==> src/rtl/bpi_flash_cmd_seq.sv <==
// rtl/bpi_flash_cmd_seq.sv - CFI command sequencer issuing single-beat AXI accesses to a BPI flash slave
module bpi_flash_cmd_seq #(
    parameter int C_AXI_WIDTH  = 32,
    parameter int C_MEM_WIDTH  = 16,
    parameter int C_MEM_SIZE   = 134217728,
    parameter int C_POLL_LIMIT = 1000000,
    localparam int AW = $clog2(C_MEM_SIZE)
) (
    input  logic                       clk,
    input  logic                       rst,
    input  logic [1:0]                 cmd_op,
    input  logic [AW-1:0]              cmd_addr,
    input  logic [C_MEM_WIDTH-1:0]     cmd_data,
    input  logic                       cmd_valid,
    output logic                       cmd_ready,
    output logic [7:0]                 rsp_status,
    output logic                       rsp_error,
    output logic                       rsp_timeout,
    output logic                       rsp_valid,
    input  logic                       rsp_ready,
    output logic [AW-1:0]              m_axi_awaddr,
    output logic [7:0]                 m_axi_awlen,
    output logic [2:0]                 m_axi_awsize,
    output logic [1:0]                 m_axi_awburst,
    output logic                       m_axi_awvalid,
    input  logic                       m_axi_awready,
    output logic [C_AXI_WIDTH-1:0]     m_axi_wdata,
    output logic [C_AXI_WIDTH/8-1:0]   m_axi_wstrb,
    output logic                       m_axi_wlast,
    output logic                       m_axi_wvalid,
    input  logic                       m_axi_wready,
    input  logic [1:0]                 m_axi_bresp,
    input  logic                       m_axi_bvalid,
    output logic                       m_axi_bready,
    output logic [AW-1:0]              m_axi_araddr,
    output logic [7:0]                 m_axi_arlen,
    output logic [2:0]                 m_axi_arsize,
    output logic [1:0]                 m_axi_arburst,
    output logic                       m_axi_arvalid,
    input  logic                       m_axi_arready,
    input  logic [C_AXI_WIDTH-1:0]     m_axi_rdata,
    input  logic [1:0]                 m_axi_rresp,
    input  logic                       m_axi_rlast,
    input  logic                       m_axi_rvalid,
    output logic                       m_axi_rready
);

    localparam int NB   = C_AXI_WIDTH / 8;
    localparam int MB   = C_MEM_WIDTH / 8;
    localparam int NL   = C_AXI_WIDTH / C_MEM_WIDTH;
    localparam int LW   = (NL > 1) ? $clog2(NL) : 1;
    localparam int LSB  = $clog2(MB);
    localparam int PW   = $clog2(C_POLL_LIMIT + 1);
    localparam logic [PW-1:0] POLL_MAX = PW'(C_POLL_LIMIT);

    typedef enum logic [2:0] {S_IDLE, S_WR, S_WRESP, S_RD, S_RDATA, S_RSP} state_t;
    typedef enum logic [1:0] {K_WR, K_POLL, K_DONE} kind_t;
    typedef struct packed {
        kind_t                  kind;
        logic [C_MEM_WIDTH-1:0] val;
    } step_t;

    // Command scripts: each op is a short list of writes with an optional status poll.
    function automatic step_t step_at(input logic [1:0] op, input logic [2:0] s,
                                      input logic [C_MEM_WIDTH-1:0] d);
        step_t r;
        r.kind = K_DONE;
        r.val  = '0;
        case (op)
            2'd0: if (s == 3'd0) begin r.kind = K_WR; r.val = C_MEM_WIDTH'(16'h00FF); end
            2'd1, 2'd2: begin
                case (s)
                    3'd0: begin r.kind = K_WR; r.val = (op == 2'd1) ? C_MEM_WIDTH'(16'h0040) : C_MEM_WIDTH'(16'h0020); end
                    3'd1: begin r.kind = K_WR; r.val = (op == 2'd1) ? d : C_MEM_WIDTH'(16'h00D0); end
                    3'd2: begin r.kind = K_WR; r.val = C_MEM_WIDTH'(16'h0070); end
                    3'd3: r.kind = K_POLL;
                    3'd4: begin r.kind = K_WR; r.val = C_MEM_WIDTH'(16'h0050); end
                    3'd5: begin r.kind = K_WR; r.val = C_MEM_WIDTH'(16'h00FF); end
                    default: r.kind = K_DONE;
                endcase
            end
            default: begin
                case (s)
                    3'd0: begin r.kind = K_WR; r.val = C_MEM_WIDTH'(16'h0060); end
                    3'd1: begin r.kind = K_WR; r.val = C_MEM_WIDTH'(16'h00D0); end
                    3'd2: begin r.kind = K_WR; r.val = C_MEM_WIDTH'(16'h00FF); end
                    default: r.kind = K_DONE;
                endcase
            end
        endcase
        return r;
    endfunction

    function automatic state_t kind_state(input kind_t k);
        case (k)
            K_WR:    return S_WR;
            K_POLL:  return S_RD;
            default: return S_RSP;
        endcase
    endfunction

    state_t                 state_q, state_d;
    logic                   cmd_ready_q, cmd_ready_d;
    logic                   cfg_q;
    logic [1:0]             op_q, op_d;
    logic [AW-1:0]          addr_q, addr_d;
    logic [C_MEM_WIDTH-1:0] data_q, data_d;
    logic [2:0]             step_q, step_d;
    logic [PW-1:0]          poll_q, poll_d;
    logic                   aw_done_q, aw_done_d;
    logic                   w_done_q, w_done_d;
    logic [7:0]             status_q, status_d;
    logic                   err_q, err_d;
    logic                   tmo_q, tmo_d;

    step_t                  cur, nxt;
    logic [LW-1:0]          lane;
    logic [C_MEM_WIDTH-1:0] rd_word;
    logic [NB-1:0]          strb;
    logic                   unused_bits;

    assign cur     = step_at(op_q, step_q, data_q);
    assign nxt     = step_at(op_q, step_q + 3'd1, data_q);
    assign lane    = (NL > 1) ? addr_q[LSB +: LW] : '0;
    assign rd_word = m_axi_rdata[lane*C_MEM_WIDTH +: C_MEM_WIDTH];
    assign unused_bits = ^{m_axi_rlast, cmd_addr[0], cur.kind, nxt.val, rd_word[C_MEM_WIDTH-1:8]};

    always_comb begin
        strb = '0;
        for (int i = 0; i < NL; i++) begin
            if (lane == LW'(i)) strb[i*MB +: MB] = '1;
        end
    end

    always_ff @(posedge clk or posedge rst) begin
        if (rst) begin
            state_q     <= S_IDLE;
            cmd_ready_q <= 1'b0;
            cfg_q       <= 1'b0;
            op_q        <= '0;
            addr_q      <= '0;
            data_q      <= '0;
            step_q      <= '0;
            poll_q      <= '0;
            aw_done_q   <= 1'b0;
            w_done_q    <= 1'b0;
            status_q    <= '0;
            err_q       <= 1'b0;
            tmo_q       <= 1'b0;
        end else begin
            state_q     <= state_d;
            cmd_ready_q <= cmd_ready_d;
            cfg_q       <= 1'b1;
            op_q        <= op_d;
            addr_q      <= addr_d;
            data_q      <= data_d;
            step_q      <= step_d;
            poll_q      <= poll_d;
            aw_done_q   <= aw_done_d;
            w_done_q    <= w_done_d;
            status_q    <= status_d;
            err_q       <= err_d;
            tmo_q       <= tmo_d;
        end
    end

    always_comb begin
        state_d   = state_q;
        op_d      = op_q;
        addr_d    = addr_q;
        data_d    = data_q;
        step_d    = step_q;
        poll_d    = poll_q;
        aw_done_d = aw_done_q;
        w_done_d  = w_done_q;
        status_d  = status_q;
        err_d     = err_q;
        tmo_d     = tmo_q;
        // Drops on the accepting edge so a held cmd_valid is not taken twice.
        cmd_ready_d = (state_q == S_IDLE) && !(cmd_valid && cmd_ready_q);
        case (state_q)
            S_IDLE: begin
                if (cmd_valid && cmd_ready_q) begin
                    op_d      = cmd_op;
                    addr_d    = {cmd_addr[AW-1:1], 1'b0};
                    data_d    = cmd_data;
                    step_d    = '0;
                    poll_d    = '0;
                    status_d  = '0;
                    err_d     = 1'b0;
                    tmo_d     = 1'b0;
                    aw_done_d = 1'b0;
                    w_done_d  = 1'b0;
                    state_d   = S_WR;
                end
            end
            S_WR: begin
                aw_done_d = aw_done_q | (m_axi_awvalid & m_axi_awready);
                w_done_d  = w_done_q  | (m_axi_wvalid  & m_axi_wready);
                if (aw_done_d && w_done_d) begin
                    aw_done_d = 1'b0;
                    w_done_d  = 1'b0;
                    state_d   = S_WRESP;
                end
            end
            S_WRESP: begin
                if (m_axi_bvalid) begin
                    if (m_axi_bresp != 2'b00) begin
                        err_d   = 1'b1;
                        state_d = S_RSP;
                    end else begin
                        step_d  = step_q + 3'd1;
                        state_d = kind_state(nxt.kind);
                    end
                end
            end
            S_RD: begin
                if (m_axi_arready) state_d = S_RDATA;
            end
            S_RDATA: begin
                if (m_axi_rvalid) begin
                    status_d = rd_word[7:0];
                    poll_d   = (poll_q == POLL_MAX) ? poll_q : poll_q + PW'(1);
                    if (m_axi_rresp != 2'b00) begin
                        err_d   = 1'b1;
                        state_d = S_RSP;
                    end else if (rd_word[7]) begin
                        if (rd_word[5] | rd_word[4] | rd_word[3] | rd_word[1]) err_d = 1'b1;
                        step_d  = step_q + 3'd1;
                        state_d = S_WR;
                    end else if (poll_d == POLL_MAX) begin
                        // Device never went ready: skip the status clear, restore read-array.
                        tmo_d   = 1'b1;
                        step_d  = step_q + 3'd2;
                        state_d = S_WR;
                    end else begin
                        state_d = S_RD;
                    end
                end
            end
            S_RSP: begin
                if (rsp_ready) state_d = S_IDLE;
            end
            default: state_d = S_IDLE;
        endcase
    end

    assign cmd_ready     = cmd_ready_q;
    assign rsp_valid     = (state_q == S_RSP);
    assign rsp_status    = status_q;
    assign rsp_error     = err_q;
    assign rsp_timeout   = tmo_q;

    assign m_axi_awaddr  = addr_q;
    assign m_axi_awlen   = 8'd0;
    assign m_axi_awsize  = cfg_q ? 3'(LSB) : 3'd0;
    assign m_axi_awburst = cfg_q ? 2'b01 : 2'b00;
    assign m_axi_awvalid = (state_q == S_WR) && !aw_done_q;
    assign m_axi_wvalid  = (state_q == S_WR) && !w_done_q;
    assign m_axi_wdata   = m_axi_wvalid ? {NL{cur.val}} : '0;
    assign m_axi_wstrb   = m_axi_wvalid ? strb : '0;
    assign m_axi_wlast   = cfg_q;
    assign m_axi_bready  = (state_q == S_WRESP);
    assign m_axi_araddr  = addr_q;
    assign m_axi_arlen   = 8'd0;
    assign m_axi_arsize  = cfg_q ? 3'(LSB) : 3'd0;
    assign m_axi_arburst = cfg_q ? 2'b01 : 2'b00;
    assign m_axi_arvalid = (state_q == S_RD);
    assign m_axi_rready  = (state_q == S_RDATA);

endmodule

==> config.mk <==
export PLATFORM = ihp-sg13g2
export DESIGN_NAME = bpi_flash_cmd_seq
export DESIGN_NICKNAME = d
export VERILOG_FILES = /design/src/rtl/bpi_flash_cmd_seq.sv
export SDC_FILE = /design/constraint.sdc
export NUM_CORES = 1
export LEC_CHECK = 0
export BUFFER_PORTS_ARGS = -buffer_cell sg13g2_buf_2
export CAP_MARGIN = 10
export CORE_UTILIZATION = 45
export DETAILED_ROUTE_END_ITERATION = 12
export GPL_TIMING_DRIVEN = 0
export HOLD_SLACK_MARGIN = 0.1
export PLACE_DENSITY = 0.85
export SLEW_MARGIN = 0
export SYNTH_ARGS = -nofsm -noshare
export SYNTH_HDL_FRONTEND = slang
export SYNTH_SLANG_ARGS = --single-unit
==> constraint.sdc <==
create_clock -name clk -period 2.4 [get_ports clk]
set_input_delay 0.24 -clock clk [delete_from_list [all_inputs] [get_ports clk]]
set_output_delay 0.24 -clock clk [all_outputs]
set_load 0.01 [all_outputs]
Word level (Yosys, flattened, before mapping). Index checks and enable logic that the tools add are counted. Widths: inputs -> output; s select.

Bits in read-only memories: 0. Flip-flop bits (word level): 84. Output and inout bits: 134. Input bits: 91. Bits in writable memories: 0. Memories: 0. Latch bits: 0.

Multipliers: 0. Bitwise operators: 7. Shift-type cells: 1. Mux-type cells: 62. Add/subtract/negate cells: 3. Reductions and logical operators: 28. Magnitude comparators: 0. Divide/modulo/power cells: 0. Equal/unequal tests: 33.

Operator list (number): $pmux 16 s5 (2); $mux 20 (3); $pmux 8 s3 (2); $mux 3 (15); $eq 20x20->1 const B (2); $pmux 20 s2 (1); $pmux 18 s2 (1); $mux 32 (1); $pmux 16 s2 (1); $shiftx 32x6->8 (1); $mux 8 (3); $add 20x1->20 const B (1); $eq 3x3->1 const B (6); $mux 18 (1); $pmux 3 s6 (1); $mux 16 (1); $pmux 8 s2 (1); $eq 3x2->1 const B (5); $mux 1 (15); $reduce_and 7->1 (2); $ne 2x2->1 const B (6); $reduce_and 6->1 (2); $mux 2 (5); $ne 2x1->1 const B (5); other kinds (26) (51).

Longest topological paths before layout. Gate-level depths: netlist (run 1).

Depth in word-level cells: 10. Mapped depth: 10.

Worst setup path before layout (run 1). No wires, ideal clock.

Path type: reg-to-output. Start point: reg state_q[0]. End point: out m_axi_wdata[24]. Arrival: 1.286 ns. Slack: 0.874 ns. Buffers on the path: 4. Stages on the path, launching flop included: 11. Required time: 2.160 ns. Cells stage by stage: dfrbpq_1 > buf_4 > nor2b_1 > nor2b_1 > nand2b_1 > buf_2 > inv_1 > and3_1 > buf_1 > and2_1 > buf_1.

Word-level cells in the longest chain between the ends: 3.

Ends and longest elaborated chain: from (decl) (line 102) `state_t state_q, state_d;`; from (signal assigned) (line 151) `state_q <= state_d;`; $eq 3x1->1 (line 259) `assign m_axi_wvalid = (state_q == S_WR) && !w_done_q;`; $logic_and 1x1->1 (line 259); via m_axi_wvalid (line 30) `output logic m_axi_wvalid,`; $mux 32 (line 260) `assign m_axi_wdata = m_axi_wvalid ? {NL{cur.val}} : '0;`; to (decl) (line 27) `output logic [C_AXI_WIDTH-1:0] m_axi_wdata,`.

The timed path passes the listed nets, and every way through them passes these cells.

Worst setup path in the final report (run 1).
Start point: reg state_q[0]. End point: out m_axi_wdata[27].

Word-level cells in the longest chain between the ends: 3.

Ends and longest elaborated chain (line): $eq 3x1->1 (259); $logic_and 1x1->1 (259); $mux 32 (260).

Every way passes these cells.

==> out/metrics.csv, run 1 <==
metric,value,unit
R2R Path End,step_q[1],
period utilisation layout,87.92,%
worst reg-to-reg path cell count,8,
net switching power figure,1694,uW
Metal3 routed WL,8795,um
switching fraction of total power,26.89,%
Crit Path Max Fanout,8,
Int Pwr,4603,uW
initial antenna violation count,0,
total length of routed wires,20440,um
post-synthesis cell type count,34,
Crit. End Element,output port,
nets@finish,902,
Die Ht,174.1,um
first-pass GRT wire length,31010,um
Max Clk Rate,473.9,MHz
worst-margin pin slew,304.5,ps
"Buf+Inv Stages, Crit Path",7,
Max Slew Vio Count,0,
final clock skew,10.52,ps
Power per Cell Area,541.6,nW/um^2
Worst path depth,12,
Crit path max-delay family,simple AND/OR/NAND/NOR gates,
Site Rows,36,
Slew Limit Headroom,87.85,%
violated checks,max-fanout violations,
Metal3 Use GR,13.35,%
routability cong.,0.5858,
"flops & latches, synth",84,
Crit-path slowest cell,and3_2,
Post-Syn Instances,550,
peak supply drop,9.807,mV
critical path's most frequent cell,buf_2,
clock latency on the worst-skew pair,300,ps
Fin. Hold Viols,0,
Syn Area/Cell,15.83,sq um
"top cells by area, synth","dfrbpq_1 47%, mux2_1 10%, buf_1 8.2%",
top-count cell post-synth,buf_1,
number of routed nets with antenna violations,0,
storage element area,4115,sq um
register area share after synthesis,47.26,%
antenna cells,0,
Metal4 routed WL,515,um
CTS tree,done,
Global Route Usage Sum,8.861,%
# fillers,980,
DR WL/cell,24.90,um
"Req. time, crit path",2160,ps
vias in the first global route,4468,
Placed Cells,792,
worst hold slack,132.0,ps
Hold Crit Class,primary input to flop,
clock power share,23.5,%
commonest cells in the netlist,"98 x buf_1, 84 x dfrbpq_1, 59 x o21ai_1",
wire length on Metal2,11130,um
status,"complete, but fails checks",
r2r startpoint,poll_q[0],
"Primary FF master, synth",dfrbpq_1,
largest net degree at the start of global routing,17,
max-cap violation count,0,
Clock Tree Buf Depth,2,
share of the synthesized area in the top cell type,47.26,%
vias,4494,
core area,18880,sq um
Synth Cell Area,8707,sq um
"Min Clock Period, post-route",2110,ps
hold path endpoint,m_axi_araddr[11],
RSZ-0062 raised after global routing,false,
share of post-route cells with drive strength above 1,26.80,%
r2r setup slk,530,ps
Non-Filler Instances,821,
die area,30310,sq um
Num CTS Buffers,17,
final HPWL from detailed placement,16550,um
crit path cell chain,buf_4 > buf_2 > nor2b_2 > nor2b_2 > nand2b_1 > buf_2 > buf_1 > inv_2 > and3_2 > and2_1 > buf_1 > buf_2,
Min-Delay Startpoint,cmd_addr[11],
"Clk pin slew, worst setup/hold paths",30,ps
grt ovf,0,
Die Span X,174.1,um
DR vias/cell,5.474,
Slowest Stage Delay on Critical Path,220,ps
nature of the critical path startpoint,flop,
Hold Path Depth,2,
Syn-to-layout area delta,33.55,%
Metal4 GRT Util,0,%
1st-pass router iterations,4,
CTS Sinks,84,
CP Data Arrival Time,1870,ps
multi-input logic area,3593,sq um
Comb power frac,32.8,%
# DRC,0,
Yosys warnings,1,
Final Setup Violations,0,
Leak,0.5362,uW
grt Metal2 use,23.27,%
I/O Pins,225,
GRT Max-Usage Layer,Metal2,
Starting Density,46.13,%
cell taking the most area after synthesis,dfrbpq_1,
initial DRC count,289,
tap cells,0,
IO buf count,182,
# Post-CTS Setup Buffers,0,
critical path type,flop to output port,
Root Buffer,buf_8,
Seq pwr share,43.8,%
H-tree depth,4,
max-fanout violation count,1,
cell usage in the layout, fill, tap and decap left out, drive strengths merged, types with 3 or more instances in the layout:
cell    synthesis  routed
nor3           18      18
nor2b          14      14
a21o            8       8
nand3          14      14
or2             8       8
and4            3       3
o21ai          59      59
inv            16      28
xnor2           4       4
nor4            5       5
nand4           6       6
and2           17      17
buf           111     346
nand2          39      39
mux2           48      48
a21oi          32      32
nor2           27      27
tielo           1      24
a22oi           7       7
nand2b         14      14
dfrbpq         84      84
xor2            4       4
nand3b          3       3
worst reg2reg max path, delay by kind of cell, from the launching register on:
family	cells	stage delay, ps
AO/OA/AOI/OAI	2	350
flip-flops	1	190
buffers and inverters	2	220
multiplexers	1	160
AND/OR/NAND/NOR	3	820
how the worst max path moves through the flow:
| stage | end | startpoint |
|---|---|---|
| final | m_axi_wdata[27] | state_q[0] |
| after global routing | m_axi_wdata[27] | state_q[0] |
| after CTS | m_axi_wdata[27] | state_q[0] |
| after detailed placement | m_axi_wdata[27] | state_q[0] |
| after global placement | rsp_status[1] | rst |
| after floorplan | aw_done_q | rst |
repair_timing:
action / in CTS / in global routing
resized for setup: 2 / 3
endpoints found under the setup margin: 16 / 16
hold endpoints to repair: 0 / 1
hold buffers: 0 / 1
cells by family after synthesis:
group | share of synthesized area, %
mux | 10.44
simple gates | 17.71
other cells | 0.1667
buf+inv | 11.40
flops | 47.26
compound gates | 11.69
xor+xnor | 1.334
metal layers:
layer / vias up / part of all wire [%]
Metal1: 2370 / -
Metal2: 2030 / 54
Metal3: 94 / 43
Metal4: 0 / 2.5
Metal5: - / 0
flip-flops by register name, indices dropped and copies added, names as in the netlist:
signal and cells:
aw_done_q 1, poll_q 20, rsp_error 1, state_q 3, rsp_status 8, op_q 2
m_axi_araddr 26, cmd_ready 1, step_q 3, rsp_timeout 1, m_axi_wlast 1, data_q 16
w_done_q 1
cell type report:
cell class                 instances  area share [%]
clock inverter                    12          0.5617
tie                               25           1.560
sequential                        84           35.39
clock buffer                      17           6.444
timing repair buffer             220           16.66
inverter                          16          0.7645
buffer                           110           7.724
multi-input combinational        337           30.89
per-stage QoR:
stage | util (%) | power [uW] | area [sq um] | worst slack (ps) | TNS, ps
after floorplan | - | 3967 | 8874 | 497.5 | 0
final | 61.60 | 6298 | 11630 | 290.0 | 0
after detailed placement | 57.18 | 4825 | 10790 | 245.2 | 0
after global placement | 55.76 | 4728 | 10530 | -126.3 | -9590
after CTS | 61.52 | 6329 | 11610 | 38.55 | 0
after global routing | 61.60 | 6609 | 11630 | 79.58 | 0
power by group through the flow:
| stage | registers (uW) | clock network (uW) | logic (uW) |
|---|---|---|---|
| 3_3_place_gp | 2770 | 0 | 1960 |
| 3_5_place_dp | 2780 | 0 | 2050 |
| 4_1_cts | 2760 | 1500 | 2070 |
| 2_1_floorplan | 2790 | 0 | 1180 |
| 5_1_grt | 2800 | 1550 | 2260 |
| 6_report | 2760 | 1480 | 2060 |
No activity file was read; power rests on OpenSTA's default activity.
==> run 2: changes to the inputs <==
--- a/config.mk
+++ b/config.mk
@@ -7,6 +7,7 @@
 export LEC_CHECK = 0
 export BUFFER_PORTS_ARGS = -buffer_cell sg13g2_buf_2
 export CAP_MARGIN = 10
+export CORE_MARGIN = 24
 export CORE_UTILIZATION = 45
 export DETAILED_ROUTE_END_ITERATION = 12
 export GPL_TIMING_DRIVEN = 0
@@ -16,3 +17,4 @@
 export SYNTH_ARGS = -nofsm -noshare
 export SYNTH_HDL_FRONTEND = slang
 export SYNTH_SLANG_ARGS = --single-unit
+export TNS_END_PERCENT = 100
==> out/metrics.csv, run 2 (synthesis results as in run 1) <==
metric,value,unit,change
Crit Path Max Fanout,8,,unchanged
CTS Sinks,84,,unchanged
final HPWL from detailed placement,17980,um,+8.7%
Crit. End Element,output port,,
status,"complete, but fails checks",,
1st-pass router iterations,5,,+1
peak supply drop,6.456,mV,-34%
Placed Cells,793,,+0.13%
antenna cells,0,,unchanged
"Clk pin slew, worst setup/hold paths",30,ps,about the same
number of routed nets with antenna violations,0,,unchanged
Non-Filler Instances,821,,unchanged
# Post-CTS Setup Buffers,0,,unchanged
# DRC,0,,unchanged
"most common cell after layout, fill and taps aside",buf_2,,
Starting Density,46.13,%,unchanged
Power per Cell Area,544.1,nW/um^2,+0.46%
max-cap violation count,0,,unchanged
Num CTS Buffers,17,,unchanged
Slew Limit Headroom,87.21,%,-0.65 points
Die Ht,187.1,um,+7.5%
CTS tree,done,,
tap cells,0,,unchanged
Site Rows,36,,unchanged
most frequent cells in the layout,"187 x buf_2, 134 x buf_1, 84 x dfrbpq_1",,
setup TNS after final layout,0,ps,unchanged
nets@finish,902,,unchanged
wire length on Metal2,11970,um,+7.6%
Root Buffer,buf_8,,
# fillers,973,,-0.71%
clock latency on the worst-skew pair,290,ps,about the same
vias in the first global route,4513,,+1.0%
Post-Route Utilization,61.55,%,about the same
RSZ-0062 raised after global routing,false,,
Hold Crit Class,primary input to flop,,
Metal3 routed WL,9259,um,+5.3%
share of post-route cells with drive strength above 1,26.80,%,unchanged
IO buf count,182,,unchanged
Clock Tree Buf Depth,2,,unchanged
Die Span X,187.1,um,+7.5%
critical path type,flop to output port,,
Slowest Stage Delay on Critical Path,220,ps,about the same
initial antenna violation count,0,,unchanged
DR vias/cell,5.460,,-0.24%
Global Route Usage Sum,8.139,%,-0.72 points
CP Data Arrival Time,1910,ps,+40 ps
max-fanout violation count,1,,unchanged
"Req. time, crit path",2160,ps,about the same
initial DRC count,238,,-18%
core area,18880,sq um,unchanged
total length of routed wires,21790,um,+6.6%
Syn-to-layout area delta,33.44,%,about the same
nature of the critical path startpoint,flop,,
DR WL/cell,26.54,um,+6.6%
crit path cell chain,buf_4 > buf_2 > nor2b_2 > nor2b_2 > nand2b_1 > buf_2 > buf_1 > inv_2 > and3_2 > and2_1 > buf_1 > buf_2,,
Fin. Hold Viols,0,,unchanged
Max Clk Rate,464.2,MHz,-2.0%
largest net degree at the start of global routing,17,,unchanged
grt ovf,0,,unchanged
period utilisation layout,89.75,%,+1.8 points
routability cong.,0.5757,,-1.7%
Overall Power,6322,uW,+0.38%
vias,4483,,-0.24%
first-pass GRT wire length,31730,um,+2.3%
Crit-path slowest cell,and3_2,,
I/O Pins,225,,unchanged
die area,35010,sq um,+15%
critical path's most frequent cell,buf_2,,
"Min Clock Period, post-route",2154,ps,+44.10 ps
Leak,0.5395,uW,+0.61%
number of flip-flops in the largest register,26,,unchanged
violated checks,max-fanout violations,,
Final Setup Violations,0,,unchanged
Metal4 routed WL,556,um,+8.0%
final clock skew,3.500,ps,-7.019 ps
H-tree depth,4,,unchanged
worst-margin pin slew,320.8,ps,+16.28 ps
Max Slew Vio Count,0,,unchanged
## run 2: changes by cell type in the layout (fill, tap and decap cells not counted)
cell,delta
buf_1,+1
dlygate4sd3_1,-1
## run 2: cell type report
class | count | area, sq um | share of cell area (%)
clock buffer | 17 | 749.3 | 6.449
buffer | 110 | 898.1 | 7.730
tie | 25 | 181.4 | 1.562
inverter | 16 | 88.91 | 0.7651
multi-input combinational | 337 | 3593 | 30.92
timing repair buffer | 220 | 1929 | 16.60
sequential | 84 | 4115 | 35.42
clock inverter | 12 | 65.32 | 0.5621
## run 2: final timing paths
| check | from | slack [ps] | cells past startpoint | endpoint |
|---|---|---|---|---|
| worst max-delay path | state_q[0] | 250 | 12 | m_axi_wdata[24] |
| worst min-delay path | cmd_op[0] | 120 | 3 | op_q[0] |
| worst max register to register | poll_q[0] | 510 | 8 | step_q[1] |
| worst min register to register | rsp_status[4] | 280 | 2 | rsp_status[4] |
| max in group asynchronous | rst | 1360 | 6 | m_axi_araddr[4] |
| min in group asynchronous | rst | 480 | 4 | state_q[2] |
## run 2: repair_timing
action	4_1_cts	5_1_grt
endpoints found under the setup margin	16	16
hold buffers	0	0
pin swaps	0	0
resized for setup	2	3
## run 2: per-stage QoR
step	cell area [sq um]	worst slack (ps)	hold WS [ps]
floorplan	8874	497.5	277.2
detailed placement	10800	224.1	276.3
CTS	11620	9.892	108.6
global placement	10530	-109.2	271.3
global route	11620	42.68	105.0
finish	11620	245.9	119.6
## run 2: worst max-delay path: cells and delay by family, from the launching register on
kind | cells | cell delay, ps
flip-flops | 1 | 180
buffers and inverters | 7 | 740
AND/OR/NAND/NOR | 5 | 710
## run 2: report_power, final
group	switching, uW	internal, uW
Clock	458	1010
Combinational	1080	1020
Sequential	181	2570
## run 2: layer usage
metal	vias to the layer above	global-route usage, %	share of wire [%]
Metal1	2367	-	-
Metal2	2018	21.50	55
Metal3	98	12.13	42
Metal4	0	0	2.6
Metal5	-	0	0
==> run 3: changes to the inputs <==
--- a/config.mk
+++ b/config.mk
@@ -13,7 +13,7 @@
 export GPL_TIMING_DRIVEN = 0
 export HOLD_SLACK_MARGIN = 0.1
 export PLACE_DENSITY = 0.85
-export SLEW_MARGIN = 0
+export SLEW_MARGIN = 20
 export SYNTH_ARGS = -nofsm -noshare
 export SYNTH_HDL_FRONTEND = slang
 export SYNTH_SLANG_ARGS = --single-unit
==> constraint.sdc (replaced) <==
create_clock -name clk -period 2.75 [get_ports clk]
set_input_delay 0.275 -clock clk [delete_from_list [all_inputs] [get_ports clk]]
set_output_delay 0.275 -clock clk [all_outputs]
set_load 0.01 [all_outputs]
==> out/metrics.csv, run 3 (synthesis results as in run 1) <==
metric,value,unit,change
tap cells,0,,unchanged
worst hold slack,151.9,ps,+32.29 ps
1st-pass router iterations,4,,-1
Slew Limit Headroom,88.27,%,+1.1 points
peak supply drop,5.700,mV,-12%
setup TNS after final layout,0,ps,unchanged
Leak,0.5392,uW,about the same
final HPWL from detailed placement,17980,um,unchanged
nature of the critical path startpoint,flop,,
Comb power frac,33.1,%,about the same
net switching power figure,1500,uW,-13%
"Req. time, crit path",2480,ps,+320 ps
CTS tree,done,,
I/O Pins,225,,unchanged
IO buf count,182,,unchanged
final clock skew,3.809,ps,+0.3091 ps
Max Slew Vio Count,0,,unchanged
Global Route Usage Sum,8.133,%,about the same
post-cts hold buffer count,0,,unchanged
RSZ-0062 raised after global routing,false,,
# fillers,974,,+0.10%
period utilisation layout,91.93,%,
total length of routed wires,21760,um,-0.13%
Root Buffer,buf_8,,
core area,18880,sq um,unchanged
share of post-route cells with drive strength above 1,26.16,%,-0.64 points
status,"complete, but fails checks",,
Final Setup Violations,0,,unchanged
DR WL/cell,26.47,um,-0.25%
Int Pwr,4011,uW,-13%
number of routed nets with antenna violations,0,,unchanged
clock power share,23.3,%,about the same
switching fraction of total power,27.22,%,+0.049 points
critical path type,flop to output port,,
routability cong.,0.5757,,unchanged
Seq pwr share,43.6,%,about the same
Fin. Hold Viols,0,,unchanged
max-cap violation count,0,,unchanged
"most common cell after layout, fill and taps aside",buf_2,,
clock latency on the worst-skew pair,290,ps,about the same
largest net degree at the start of global routing,17,,unchanged
# DRC,0,,unchanged
CP Data Arrival Time,2250,ps,+340 ps
Die Span X,187.1,um,unchanged
Die Ht,187.1,um,unchanged
vias in the first global route,4516,,+0.066%
"Min Clock Period, post-route",2528,ps,
CTS Sinks,84,,unchanged
"Clk pin slew, worst setup/hold paths",30,ps,about the same
Site Rows,36,,unchanged
initial DRC count,244,,+2.5%
Num CTS Buffers,17,,unchanged
initial antenna violation count,0,,unchanged
antenna cells,0,,unchanged
H-tree depth,4,,unchanged
Clock Tree Buf Depth,2,,unchanged
storage element area,4115,sq um,unchanged
most frequent cells in the layout,"186 x buf_2, 136 x buf_1, 84 x dfrbpq_1",,
violated checks,max-fanout violations,,
# Post-CTS Setup Buffers,0,,unchanged
die area,35010,sq um,unchanged
Crit Path Max Fanout,8,,unchanged
Syn-to-layout area delta,33.40,%,about the same
Starting Density,46.13,%,unchanged
number of flip-flops in the largest register,26,,unchanged
Crit. End Element,output port,,
DR vias/cell,5.479,,+0.35%
Post-CTS Resized,0,,-2
nets@finish,903,,+0.11%
max-fanout violation count,1,,unchanged
worst-margin pin slew,294.1,ps,-26.73 ps
first-pass GRT wire length,31720,um,about the same
Hold Crit Class,primary input to flop,,
Power per Cell Area,474.5,nW/um^2,-13%
grt ovf,0,,unchanged
vias,4504,,+0.47%
Max Clk Rate,395.6,MHz,
Overall Power,5511,uW,-13%
multi-input logic area,3585,sq um,-0.20%
run 3: metal layers:
layer	vias to the layer above	track usage, %	routed length (um)
Metal2	2032	21.47	11980
Metal5	-	0	0
Metal1	2373	-	-
Metal4	0	0	505
Metal3	99	12.13	9273
run 3: metrics by stage:
stage                     std cells  worst slack (ps)  cell area [sq um]  utilization [%]
after floorplan                 573             812.5               8874                -
final                           822             221.9              11620            61.53
after global routing            822             3.775              11620            61.53
after detailed placement        793             539.1              10800            57.22
after CTS                       822             208.4              11620            61.53
after global placement          755             205.8              10530            55.76
run 3: worst paths after layout:
| kind | start | end | slack (ps) | depth (start not counted) |
|---|---|---|---|---|
| worst min register to register | rsp_status[3] | rsp_status[3] | 290 | 2 |
| min in group asynchronous | rst | state_q[2] | 510 | 4 |
| worst max-delay path | state_q[0] | m_axi_wdata[24] | 220 | 13 |
| max in group asynchronous | rst | m_axi_araddr[4] | 1680 | 6 |
| worst max register to register | state_q[0] | poll_q[18] | 900 | 12 |
| worst min-delay path | cmd_op[0] | op_q[0] | 150 | 3 |
run 3: power groups by stage:
stage / Sequential (uW) / Combinational (uW) / Clock (uW)
after floorplan: 2430 / 1030 / 0
after global placement: 2410 / 1740 / 0
after detailed placement: 2420 / 1820 / 0
after CTS: 2410 / 1840 / 1310
after global routing: 2440 / 2000 / 1360
final: 2400 / 1830 / 1280
run 3: critical path, stage by stage (launching register included):
cell	delay, ps
dfrbpq_1	180
buf_4	90
buf_1	160
nor2b_1	180
nor2b_1	200
nand2b_1	90
buf_2	90
buf_1	160
inv_1	180
and3_1	160
buf_1	160
and2_1	150
buf_1	80
buf_2	90
run 3: final cells by class:
class	instances	share of cell area, %
Sequential cell	84	35.43
Multi-Input combinational cell	337	30.87
Clock buffer	17	6.451
Buffer	111	7.794
Inverter	16	0.7498
Clock inverter	12	0.5623
Tie cell	25	1.562
Timing Repair Buffer	220	16.59
